===== config.mk =====
export PLATFORM = asap7
export DESIGN_NAME = fifo_rd_drain_flat
export DESIGN_NICKNAME = d
export VERILOG_FILES = /design/src/rtl/fifo_rd_drain_if.sv /design/src/rtl/fifo_rd_drain.sv /design/src/flat_wrapper.sv
export SDC_FILE = /design/constraint.sdc
export NUM_CORES = 1
export LEC_CHECK = 0
export BUFFER_PORTS_ARGS = -buffer_cell BUFx2_ASAP7_75t_R
export CELL_PAD_IN_SITES_DETAIL_PLACEMENT = 1
export CELL_PAD_IN_SITES_GLOBAL_PLACEMENT = 2
export CORE_MARGIN = 2
export CORE_UTILIZATION = 26
export CORNER = TC
export CTS_CLUSTER_SIZE = 14
export DETAILED_ROUTE_END_ITERATION = 6
export PLACE_DENSITY_LB_ADDON = 0.3
export SLEW_MARGIN = 10
export SYNTH_ARGS = -nofsm -noshare
export SYNTH_HDL_FRONTEND = slang
export SYNTH_SLANG_ARGS = --single-unit

===== constraint.sdc =====
# times in ps, capacitances in fF
create_clock -name rd_clk -period 620 [get_ports rd_clk]
set_clock_uncertainty 15 [all_clocks]
set_input_delay 0 -clock rd_clk [delete_from_list [all_inputs] [get_ports rd_clk]]
set_output_delay 0 -clock rd_clk [all_outputs]
set_load 3 [all_outputs]

===== src/rtl/fifo_rd_drain_if.sv =====
// fifo_rd_drain_if
//   Bundles the two handshakes of the read-side drain engine:
//   - FIFO read port: rd_en out to the FIFO; empty, almost_empty, dout,
//     rd_ack, rd_err back from it (responses arrive one cycle after rd_en).
//   - Output stream: m_valid / m_data towards the consumer, m_ready back.
//   Modports:
//     master - the drain engine (drives rd_en, m_valid, m_data)
//     slave  - the FIFO read port plus downstream consumer
interface fifo_rd_drain_if #(
  parameter int WIDTH = 8
);
  logic             rd_en;
  logic             empty;
  logic             almost_empty;
  logic [WIDTH-1:0] dout;
  logic             rd_ack;
  logic             rd_err;
  logic             m_valid;
  logic [WIDTH-1:0] m_data;
  logic             m_ready;

  modport master (
    output rd_en, m_valid, m_data,
    input  empty, almost_empty, dout, rd_ack, rd_err, m_ready
  );

  modport slave (
    input  rd_en, m_valid, m_data,
    output empty, almost_empty, dout, rd_ack, rd_err, m_ready
  );
endinterface


===== src/rtl/fifo_rd_drain.sv =====
// fifo_rd_drain
//   Read-domain drain engine for the async FIFO. Issues rd_en whenever the
//   FIFO has data and there is room downstream, captures dout on rd_ack one
//   cycle later, and re-presents the words on a valid/ready stream through a
//   2-entry buffer. Counts delivered words and failed reads.
// Ports:
//   rd_clk      read-domain clock (rising edge)
//   rd_rst_n    asynchronous active-low reset
//   en          run enable (level)
//   clr_err     synchronous clear of err_cnt / err_sticky
//   bus         fifo_rd_drain_if.master: FIFO read port + output stream
//   word_cnt    words accepted downstream (saturating)
//   err_cnt     failed reads (saturating)
//   err_sticky  set on any failed read until clr_err
//   busy        engine not idle or a read still in flight
module fifo_rd_drain #(
  parameter int WIDTH = 8,
  parameter int CNT_W = 16
) (
  input  logic                 rd_clk,
  input  logic                 rd_rst_n,
  input  logic                 en,
  input  logic                 clr_err,
  fifo_rd_drain_if.master      bus,
  output logic [CNT_W-1:0]     word_cnt,
  output logic [CNT_W-1:0]     err_cnt,
  output logic                 err_sticky,
  output logic                 busy
);

  typedef enum logic [1:0] {
    IDLE = 2'd0,
    RUN  = 2'd1,
    STOP = 2'd2
  } state_t;

  state_t           state;
  state_t           state_nxt;
  logic             inflight;
  logic             rd_en_c;

  logic [WIDTH-1:0] mem [2];
  logic             wr_ptr;
  logic             rd_ptr;
  logic [1:0]       occ;

  logic             pop;
  logic             push;
  logic             rd_fail;
  logic [2:0]       committed;

  function automatic logic [CNT_W-1:0] sat_inc(input logic [CNT_W-1:0] v);
    return (&v) ? v : v + CNT_W'(1);
  endfunction

  // Slots already spoken for: words held plus the read whose data is on
  // its way back this cycle.
  assign pop       = (occ != 2'd0) && bus.m_ready;
  assign committed = {1'b0, occ} + {2'b00, inflight};

  // A read completes in the cycle after rd_en; anything other than a clean
  // ack (ack without err) counts as a failed read and is not buffered.
  assign push    = inflight && bus.rd_ack && !bus.rd_err;
  assign rd_fail = inflight && !(bus.rd_ack && !bus.rd_err);

  // State register
  always_ff @(posedge rd_clk or negedge rd_rst_n) begin
    if (!rd_rst_n) begin
      state    <= IDLE;
      inflight <= 1'b0;
    end else begin
      state    <= state_nxt;
      inflight <= rd_en_c;
    end
  end

  // Next state and read issue. The almost_empty term stops a second read
  // being launched at the last word while the FIFO's registered empty flag
  // has not yet caught up with the read already in flight.
  always_comb begin
    state_nxt = state;
    rd_en_c   = 1'b0;
    unique case (state)
      IDLE: begin
        if (en) state_nxt = RUN;
      end
      RUN: begin
        if (!en) state_nxt = STOP;
        rd_en_c = !bus.empty
               && !(bus.almost_empty && inflight)
               && (committed < (3'd2 + {2'b00, pop}));
      end
      STOP: begin
        if (en)             state_nxt = RUN;
        else if (!inflight) state_nxt = IDLE;
      end
      default: state_nxt = IDLE;
    endcase
  end

  assign bus.rd_en = rd_en_c;
  assign busy      = (state != IDLE) || inflight;

  // Output buffer: 2-entry ring, head presented directly so m_data only
  // moves when the head is popped.
  always_ff @(posedge rd_clk or negedge rd_rst_n) begin
    if (!rd_rst_n) begin
      for (int i = 0; i < 2; i++) mem[i] <= '0;
      wr_ptr <= 1'b0;
      rd_ptr <= 1'b0;
      occ    <= 2'd0;
    end else begin
      if (push) begin
        mem[wr_ptr] <= bus.dout;
        wr_ptr      <= ~wr_ptr;
      end
      if (pop) rd_ptr <= ~rd_ptr;
      unique case ({push, pop})
        2'b10:   occ <= occ + 2'd1;
        2'b01:   occ <= occ - 2'd1;
        default: occ <= occ;
      endcase
    end
  end

  assign bus.m_valid = (occ != 2'd0);
  assign bus.m_data  = mem[rd_ptr];

  // Status counters. An error coinciding with clr_err survives the clear
  // as a single count.
  always_ff @(posedge rd_clk or negedge rd_rst_n) begin
    if (!rd_rst_n) begin
      word_cnt   <= '0;
      err_cnt    <= '0;
      err_sticky <= 1'b0;
    end else begin
      if (pop) word_cnt <= sat_inc(word_cnt);
      if (clr_err) begin
        err_cnt    <= rd_fail ? CNT_W'(1) : '0;
        err_sticky <= rd_fail;
      end else if (rd_fail) begin
        err_cnt    <= sat_inc(err_cnt);
        err_sticky <= 1'b1;
      end
    end
  end

  // Credit check on rd_en guarantees a free slot for every completing read.
  a_no_overflow: assert property (@(posedge rd_clk) disable iff (!rd_rst_n)
    !(push && (occ == 2'd2) && !pop));

endmodule


===== src/flat_wrapper.sv =====
// flat-port wrapper written by rule: the top's interface ports become plain ports
module fifo_rd_drain_flat 
#(
  parameter int WIDTH = 8,
  parameter int CNT_W = 16
)
  (rd_clk, rd_rst_n, en, clr_err, word_cnt, err_cnt, err_sticky, busy, bus_rd_en, bus_m_valid, bus_m_data, bus_empty, bus_almost_empty, bus_dout, bus_rd_ack, bus_rd_err, bus_m_ready);
  fifo_rd_drain_if #(.WIDTH(WIDTH)) bus_i ();
  input  logic rd_clk;
  input  logic rd_rst_n;
  input  logic en;
  input  logic clr_err;
  output logic [CNT_W-1:0] word_cnt;
  output logic [CNT_W-1:0] err_cnt;
  output logic err_sticky;
  output logic busy;
  output wire logic [$bits(bus_i.rd_en)-1:0] bus_rd_en;
  output wire logic [$bits(bus_i.m_valid)-1:0] bus_m_valid;
  output wire logic [$bits(bus_i.m_data)-1:0] bus_m_data;
  input wire logic [$bits(bus_i.empty)-1:0] bus_empty;
  input wire logic [$bits(bus_i.almost_empty)-1:0] bus_almost_empty;
  input wire logic [$bits(bus_i.dout)-1:0] bus_dout;
  input wire logic [$bits(bus_i.rd_ack)-1:0] bus_rd_ack;
  input wire logic [$bits(bus_i.rd_err)-1:0] bus_rd_err;
  input wire logic [$bits(bus_i.m_ready)-1:0] bus_m_ready;
  assign bus_rd_en = bus_i.rd_en;
  assign bus_m_valid = bus_i.m_valid;
  assign bus_m_data = bus_i.m_data;
  assign bus_i.empty = bus_empty;
  assign bus_i.almost_empty = bus_almost_empty;
  assign bus_i.dout = bus_dout;
  assign bus_i.rd_ack = bus_rd_ack;
  assign bus_i.rd_err = bus_rd_err;
  assign bus_i.m_ready = bus_m_ready;
  fifo_rd_drain #(.WIDTH(WIDTH), .CNT_W(CNT_W)) u_core (.rd_clk(rd_clk), .rd_rst_n(rd_rst_n), .en(en), .clr_err(clr_err), .bus(bus_i), .word_cnt(word_cnt), .err_cnt(err_cnt), .err_sticky(err_sticky), .busy(busy));
endmodule

==> flow_metrics.tcl, run 1 <==
set metrics [dict create \
    status "complete, no violations" \
    drive_gt1_frac 0.381 \
    fmax_mhz 3210 \
    grt_pass1_wl_mm 1.79 \
    worst_pin_slew_ps 163 \
    max-slew-margin-rel 0.491 \
    dieArea_sq_um 299 \
    path_cells "OR4x1 > OR4x1 > OR5x1 > XNOR2x1" \
    fin_setup_tns_ps 0 \
    synth_seq_area_share 0.463 \
    hold_viol 0 \
    cts_max_path_buffers 2 \
    worstPathArrival_ps 340 \
    slowest_stage "DFFASRHQNx1" \
    io_pins 61 \
    synth_common_cells "57 x INVx1, 56 x DFFASRHQNx1, 30 x OA21x2, 26 x NAND2x1, 20 x OR4x1" \
    drt_pass1_iterations 4 \
    grt_pass1_vias 3561 \
    finalCritPeriodShare 0.503 \
    syn_area_sq_um 45.8 \
    crit_buf_inv 0 \
    grt.overflow.total 0 \
    track_usage 0.0455 \
    leakagePower_uw 0.0417 \
    power_density_nw_per_um2 7060 \
    ys_seq_elements 56 \
    port_buffers 60 \
    drt-initial-drc-count 114 \
    r2r_cells 4 \
    synth_cells 326 \
    numCtsBuffers 5 \
    critPathCaptureType "register" \
    avgViaCountPerCell 6.04 \
    start_util 0.268 \
    area_delta_synth_final_pct 30.2 \
    cts_max_level 2 \
    fillers 1037 \
    remaining_drc_errors 0 \
    maxCapViolations 0 \
    num_antenna_cells 0 \
    multi_input_area_sq_um 21.0 \
    hpwl_um 788 \
    gp_congestion 0.529 \
    core_sq_um 171 \
    via_count 3577 \
    fp.dieH_um 17.3 \
    yosysMostFrequentCell "INVx1" \
    synth.area.top_cells "DFFASRHQNx1 46%, OA21x2 6.7%, INVx1 5.4%, NAND2x1 5.0%, OR4x1 4.5%" \
    clk_latency_ps 61 \
    synth_top_area_share 0.463 \
    wire_per_inst_um 1.89 \
    cts_setup_buffers 0 \
    dr_wl_m3_um 556 \
    yosys_warnings 1 \
    grt_max_degree 49 \
    rows 48 \
    clkTransAtPathRegs_ps 30 \
    worstReg2RegStart "u_core.word_cnt[4]" \
    cp.required_ps 648 \
    root_buffer "BUFx4" \
    placed_area_sq_um 54.4 \
    yosysUniqueCellTypes 30 \
    totalWireLength_mm 1.12 \
    setup_viol_count_final 0 \
    synth.avg_cell_area_sq_um 0.141 \
    fin_crit_ps 312 \
    hp-class "primary input to async pin" \
    path_class "register to register" \
    crit_cells 4 \
    async_reset_ff_frac 1.00 \
    start_kind "register" \
    cp_common_cell "OR4x1" \
    critical_path.startpoint "u_core.word_cnt[4]" \
    regArea_sq_um 21.2 \
    yosys.area.top_type "DFFASRHQNx1" \
    cp_max_fo 9 \
    final_util 0.350 \
    drtAntennaViolNets 0 \
    cp_top_family "simple AND/OR/NAND/NOR gates" \
    nets 513 \
    synthFlopType "DFFASRHQNx1" \
    fp.dieW_um 17.3 \
    cts_tree "done" \
    stdcell_area_sq_um 59.7 \
    cpPeakStageDelay_ps 79 \
    wl_m2_um 449 \
    m4_length_um 78 \
    peakVddDrop_v 0.00175 \
    finalMaxSlewViolations 0 \
    grt_setup_unrepaired "false" \
    cts.sinks 56 \
]
==> area by class of cell <==
cell class	count	area share
timing repair buffer	122	0.149
tie	56	0.0410
tap	96	0.0469
inverter	57	0.0418
clock buffer	7	0.0144
sequential	56	0.356
multi-input combinational	198	0.351
==> routing by layer <==
metal,up-vias,part of all wire,global-route usage
M5,0,0.032,0.0127
M6,0,0,0
M1,1386,-,-
M2,2030,0.40,0.0930
M3,122,0.50,0.0940
M4,39,0.070,0.0214
M7,-,0,0
==> logic make-up after synthesis <==
| group | Yosys count | synth area share |
|---|---|---|
| AO/OA/AOI/OAI | 64 | 0.161 |
| other | 1 | 0.000954 |
| XOR/XNOR | 13 | 0.0458 |
| buffers and inverters | 71 | 0.0786 |
| AND/OR/NAND/NOR | 121 | 0.251 |
| flip-flops | 56 | 0.463 |
==> worst paths after layout <==
path,endpoint,slack [ps]
worst max-delay path,u_core.word_cnt[14],308
worst min-delay path,u_core.state[0],3
worst max register to register,u_core.word_cnt[14],308
worst min register to register,u_core.word_cnt[15],44
max in group asynchronous,u_core.word_cnt[12],500
min in group rd_clk,u_core.inflight,4
==> worst min-delay path: stages <==
cell	delay, ps
BUFx2	13
BUFx2	15
BUFx2	15
BUFx2	16
BUFx3	58
==> repair_timing <==
action	CTS	global route
hold endpoints to repair	94	0
hold buffers	61	0
gates resized for setup	0	0
==> where the power goes <==
part           leakage (uW)  switching (uW)  internal, uW
clock network       0.00107            33.5          25.6
registers           0.00964            38.3           139
logic                0.0309            85.9          99.8
==> stage by stage <==
stage | setup slack, ps | cells | hold WS (ps) | power [uW]
floorplan | 329 | 381 | -36.2 | 311
global placement | 316 | 524 | -0.666 | 353
finish | 308 | 592 | 3.49 | 422
global route | 302 | 592 | 1.58 | 442
CTS | 309 | 592 | 0.539 | 428
detailed placement | 309 | 524 | -0.508 | 355
==> sequential cells by signal, summed over array words and instances (netlist names) <==
register and count:
u_core.err_cnt 16, u_core.err_sticky 1, u_core.inflight 1, u_core.mem 16, u_core.occ 2, u_core.rd_ptr 1
u_core.state 2, u_core.word_cnt 16, u_core.wr_ptr 1
==> cell usage in the layout, fill, tap and decap left out <==
master	instances
AND2x2	5
AND3x1	8
AND4x1	9
AND5x1	4
AO21x1	8
AO22x1	3
AO32x1	2
AOI211x1	4
AOI21x1	5
BUFx2	121
BUFx3	1
BUFx4	5
BUFx8	2
DFFASRHQNx1	56
INVx1	57
NAND2x1	26
NAND3x1	1
NOR2x1	18
NOR3x1	2
OA211x2	6
OA21x2	30
OA31x2	3
OAI21x1	3
OR2x2	4
OR3x1	19
OR4x1	20
OR5x1	5
TIEHIx1	56
XNOR2x1	1
XNOR2x2	11
XOR2x2	1
(Power assumes the default switching activity.)
==> inputs of run 2 (changes only) <==
==> constraint.sdc (replaced) <==
# times in ps, capacitances in fF
create_clock -name rd_clk -period 289 [get_ports rd_clk]
set_clock_uncertainty 15 [all_clocks]
set_input_delay 0 -clock rd_clk [delete_from_list [all_inputs] [get_ports rd_clk]]
set_output_delay 0 -clock rd_clk [all_outputs]
set_load 3 [all_outputs]
==> flow_metrics.tcl, run 2 (synthesis results as in run 1) <==
set metrics [dict create \
    cts_max_path_buffers 2 \
    port_buffers 60 \
    worstPathArrival_ps 324 \
    via_count 3727 \
    finalCritPeriodShare 0.976 \
    maxCapViolations 0 \
    drt_pass1_iterations 2 \
    grt.overflow.total 0 \
    cpPeakStageDelay_ps 66 \
    track_usage 0.0480 \
    root_buffer "BUFx4" \
    ctsResizeCount 0 \
    nets 562 \
    cp_top_family "simple AND/OR/NAND/NOR gates" \
    path_cells "OR4x1 > OR4x1 > BUFx3 > OR4x1 > OA21x2" \
    leakagePower_uw 0.0494 \
    drt-initial-drc-count 72 \
    peakVddDrop_v 0.00334 \
    cp_common_cell "OR4x1" \
    power_density_nw_per_um2 15100 \
    cp.required_ps 331 \
    fmax_mhz 3540 \
    reg_top3 "u_core.err_cnt: 16 flops, u_core.mem: 16 flops, u_core.word_cnt: 16 flops" \
    wire_per_inst_um 1.83 \
    grt_pass1_wl_mm 1.89 \
    crit_buf_inv 1 \
    hp-class "primary input to register" \
    grt_max_degree 32 \
    grt_setup_unrepaired "false" \
    start_util 0.268 \
    clkTransAtPathRegs_ps 30 \
    status "complete, no violations" \
    final_util 0.375 \
    area_delta_synth_final_pct 39.7 \
    avgViaCountPerCell 5.81 \
    slowest_stage "DFFASRHQNx1" \
    drive_gt1_frac 0.438 \
    dp.cells 562 \
    max-slew-margin-rel 0.637 \
    io_pins 61 \
    hold_ws_ps 3.92 \
    finalPower_uw 964 \
    finalMaxSlewViolations 0 \
    clk_latency_ps 61 \
    cts.sinks 56 \
    fin_crit_ps 282 \
    grt_pass1_vias 3771 \
    core_sq_um 171 \
    worst_pin_slew_ps 116 \
    fp.dieW_um 17.3 \
    cp_max_fo 5 \
    gp_congestion 0.526 \
    path_class "register to register" \
    cts_tree "done" \
    totalWireLength_mm 1.17 \
    final_cells 642 \
    final_common_cell "BUFx2" \
    numCtsBuffers 5 \
    hold_viol 0 \
    num_antenna_cells 0 \
    setup_viol_count_final 0 \
    rows 48 \
    fin_setup_tns_ps 0 \
    final_cell_mix "128 x BUFx2, 57 x INVx1, 56 x DFFASRHQNx1, 56 x TIEHIx1, 42 x BUFx3" \
    cts_max_level 2 \
    dieArea_sq_um 299 \
    remaining_drc_errors 0 \
    start_kind "register" \
    fp.dieH_um 17.3 \
    critPathCaptureType "register" \
    hpwl_um 854 \
    drtAntennaViolNets 0 \
]
-- run 2: cell types whose count changed in the layout (fill, tap and decap cells not counted) --
| cell | change |
|---|---|
| INVx3 | +1 |
| BUFx2 | +7 |
| BUFx6f | +1 |
| BUFx3 | +41 |
-- run 2: repair_timing --
action                                  in CTS  in global routing
setup buffers                                1                  3
endpoints found under the setup margin       1                  1
endpoints found under the hold margin       69                  0
hold buffers                                68                  0
-- run 2: path summary, 6_finish.rpt --
kind / slack, ps / cells after the start / start / to
max: 7 / 5 / u_core.word_cnt[6] / u_core.word_cnt[12]
min: 4 / 4 / bus_rd_err / u_core.wr_ptr
max reg2reg: 7 / 5 / u_core.word_cnt[6] / u_core.word_cnt[12]
min reg2reg: 44 / 1 / u_core.word_cnt[15] / u_core.word_cnt[15]
max in group asynchronous: 173 / 7 / rd_rst_n / u_core.word_cnt[4]
min in group asynchronous: 15 / 7 / rd_rst_n / u_core.word_cnt[3]
-- run 2: where the power goes --
group	internal (uW)	total, uW	switching (uW)	leakage (uW)
sequential	297	348	50.9	0.00964
combinational	259	488	228	0.0386
clock	56.2	128	71.7	0.00115
-- run 2: worst register-to-register path: cells and delay by family (launching register included) --
| family | cells | stage delay, ps |
|---|---|---|
| AND/OR/NAND/NOR | 3 | 146 |
| buffers and inverters | 1 | 33 |
| flip-flops | 1 | 66 |
| AO/OA/AOI/OAI | 1 | 18 |
-- run 2: final cells by class --
cell class / count / area, sq um
clock buffers: 7 / 0.860
inverters: 57 / 2.49
fillers: 1083 / 107
multi-input cells: 198 / 21.0
flip-flops and latches: 56 / 21.2
well taps: 96 / 2.80
repair buffers: 171 / 13.2
tie cells: 56 / 2.45
clock inverters: 1 / 0.0729
-- run 2: layer usage --
| layer | share of wire | up-vias | global-route usage | wire length, um |
|---|---|---|---|---|
| M3 | 0.50 | 113 | 0.0977 | 582 |
| M1 | - | 1484 | - | - |
| M2 | 0.40 | 2094 | 0.103 | 473 |
| M7 | 0 | - | 0 | 0 |
| M4 | 0.073 | 36 | 0.0209 | 85 |
| M6 | 0 | 0 | 0 | 0 |
| M5 | 0.026 | 0 | 0.0114 | 30 |
-- run 2: stage by stage --
step                      area [sq um]  setup slack, ps
after floorplan                   48.2            0.821
after global placement            57.8             15.5
after detailed placement          57.8             9.76
after CTS                         63.8             5.14
after global routing              64.0            0.505
final                             64.0             6.89
==> inputs of run 3 (changes only) <==
--- a/config.mk
+++ b/config.mk
@@ -14,6 +14,7 @@
 export CTS_CLUSTER_SIZE = 14
 export DETAILED_ROUTE_END_ITERATION = 6
 export PLACE_DENSITY_LB_ADDON = 0.3
+export RECOVER_POWER = 25
 export SLEW_MARGIN = 10
 export SYNTH_ARGS = -nofsm -noshare
 export SYNTH_HDL_FRONTEND = slang
==> flow_metrics.tcl, run 3 (synthesis results as in run 1) <==
set metrics [dict create \
    status "complete, no violations" \
    cts_max_path_buffers 2 \
    power_density_nw_per_um2 15100 \
    fillers 1084 \
    r2r_slack_ps 7 \
    r2r-end "u_core.word_cnt[12]" \
    worstPathArrival_ps 324 \
    final_common_cell "BUFx2" \
    slowest_stage "DFFASRHQNx1" \
    fp.dieW_um 17.3 \
    ctsResizeCount 0 \
    hpwl_um 854 \
    remaining_drc_errors 0 \
    r2r_cells 5 \
    cp.required_ps 331 \
    critPathCaptureType "register" \
    cts_tree "done" \
    drtAntennaViolNets 0 \
    grt_pass1_vias 3771 \
    dieArea_sq_um 299 \
    max-slew-margin-rel 0.537 \
    via_count 3727 \
    maxCapViolations 0 \
    avgViaCountPerCell 5.81 \
    io_pins 61 \
    cts_max_level 2 \
    gp_congestion 0.526 \
    num_antenna_cells 0 \
    start_util 0.268 \
    critical_path.startpoint "u_core.word_cnt[6]" \
    worst_pin_slew_ps 148 \
    peakVddDrop_v 0.00334 \
    final_cell_mix "129 x BUFx2, 57 x INVx1, 56 x DFFASRHQNx1, 56 x TIEHIx1, 42 x BUFx3" \
    nets 562 \
    path_class "register to register" \
    worstReg2RegStart "u_core.word_cnt[6]" \
    leakagePower_uw 0.0493 \
    setup_viol_count_final 0 \
    root_buffer "BUFx4" \
    totalWireLength_mm 1.17 \
    clkTransAtPathRegs_ps 30 \
    hold_ws_ps 3.79 \
    grt_max_degree 32 \
    critPathCapture "u_core.word_cnt[12]" \
    drt-initial-drc-count 72 \
    finalCritPeriodShare 0.975 \
    grt.overflow.total 0 \
    fp.dieH_um 17.3 \
    cpPeakStageDelay_ps 66 \
    worstHoldStart "bus_rd_err" \
    port_buffers 60 \
    hp-class "primary input to register" \
    cts.sinks 56 \
    drt_pass1_iterations 2 \
    fmax_mhz 3550 \
    finalMaxSlewViolations 0 \
    start_kind "register" \
    track_usage 0.0480 \
    cp_common_cell "OR4x1" \
    fin_crit_ps 282 \
    grt_pass1_wl_mm 1.89 \
    clk_latency_ps 61 \
    fin_setup_tns_ps 0 \
    rows 48 \
    reg_top3 "u_core.err_cnt: 16 flops, u_core.mem: 16 flops, u_core.word_cnt: 16 flops" \
    wire_per_inst_um 1.83 \
    drive_gt1_frac 0.438 \
    area_delta_synth_final_pct 39.5 \
    numCtsBuffers 5 \
    path_cells "OR4x1 > OR4x1 > BUFx3 > OR4x1 > OA21x2" \
    grt_setup_unrepaired "false" \
    core_sq_um 171 \
    cp_max_fo 5 \
    hold_viol 0 \
]
==> run 3: area by class of cell <==
| type | count | area (sq um) | share of cell area |
|---|---|---|---|
| inverter | 57 | 2.49 | 0.0390 |
| timing repair buffer | 171 | 13.1 | 0.205 |
| tie | 56 | 2.45 | 0.0383 |
| clock buffer | 7 | 0.860 | 0.0135 |
| sequential | 56 | 21.2 | 0.332 |
| tap | 96 | 2.80 | 0.0438 |
| clock inverter | 1 | 0.0729 | 0.00114 |
| multi-input combinational | 198 | 21.0 | 0.328 |
==> run 3: report_power, final <==
part | total, uW | internal, uW | switching, uW
Combinational | 487 | 259 | 228
Clock | 128 | 56.2 | 71.8
Sequential | 348 | 297 | 50.9
==> run 3: worst min path at each step <==
stage                     cells past startpoint                 to
after floorplan                               0  u_core.err_cnt[0]
after global placement                        2    u_core.state[1]
after detailed placement                      2    u_core.state[1]
after CTS                                     4      u_core.wr_ptr
after global routing                          4      u_core.wr_ptr
final                                         4      u_core.wr_ptr
==> run 3: metal layers <==
layer | routed length [um] | vias up | part of all wire | track usage
M1 | - | 1484 | - | -
M2 | 472 | 2097 | 0.40 | 0.103
M3 | 584 | 110 | 0.50 | 0.0977
M4 | 86 | 36 | 0.073 | 0.0209
M5 | 30 | 0 | 0.026 | 0.0114
M6 | 0 | 0 | 0 | 0
M7 | 0 | - | 0 | 0
==> run 3: through the flow <==
stage	setup slack, ps	total power (uW)	cell area [sq um]	util	cells
finish	7.09	963	63.9	0.374	642
global placement	15.5	799	57.8	0.338	562
detailed placement	9.76	803	57.8	0.338	562
global route	0.505	1010	63.9	0.374	642
floorplan	0.821	667	48.2	-	381
CTS	5.14	974	63.8	0.373	639
==> run 3: timing repair <==
item	CTS	global route
hold endpoints to repair	69	0
setup endpoints to repair	1	1
setup buffers	1	3
hold buffers	68	0
==> run 3: worst max-delay path, delay by kind of cell, from the launching register on <==
kind                   cells  cell delay, ps
buffers and inverters      1              32
AND/OR/NAND/NOR            3             145
flip-flops                 1              66
AO/OA/AOI/OAI              1              18
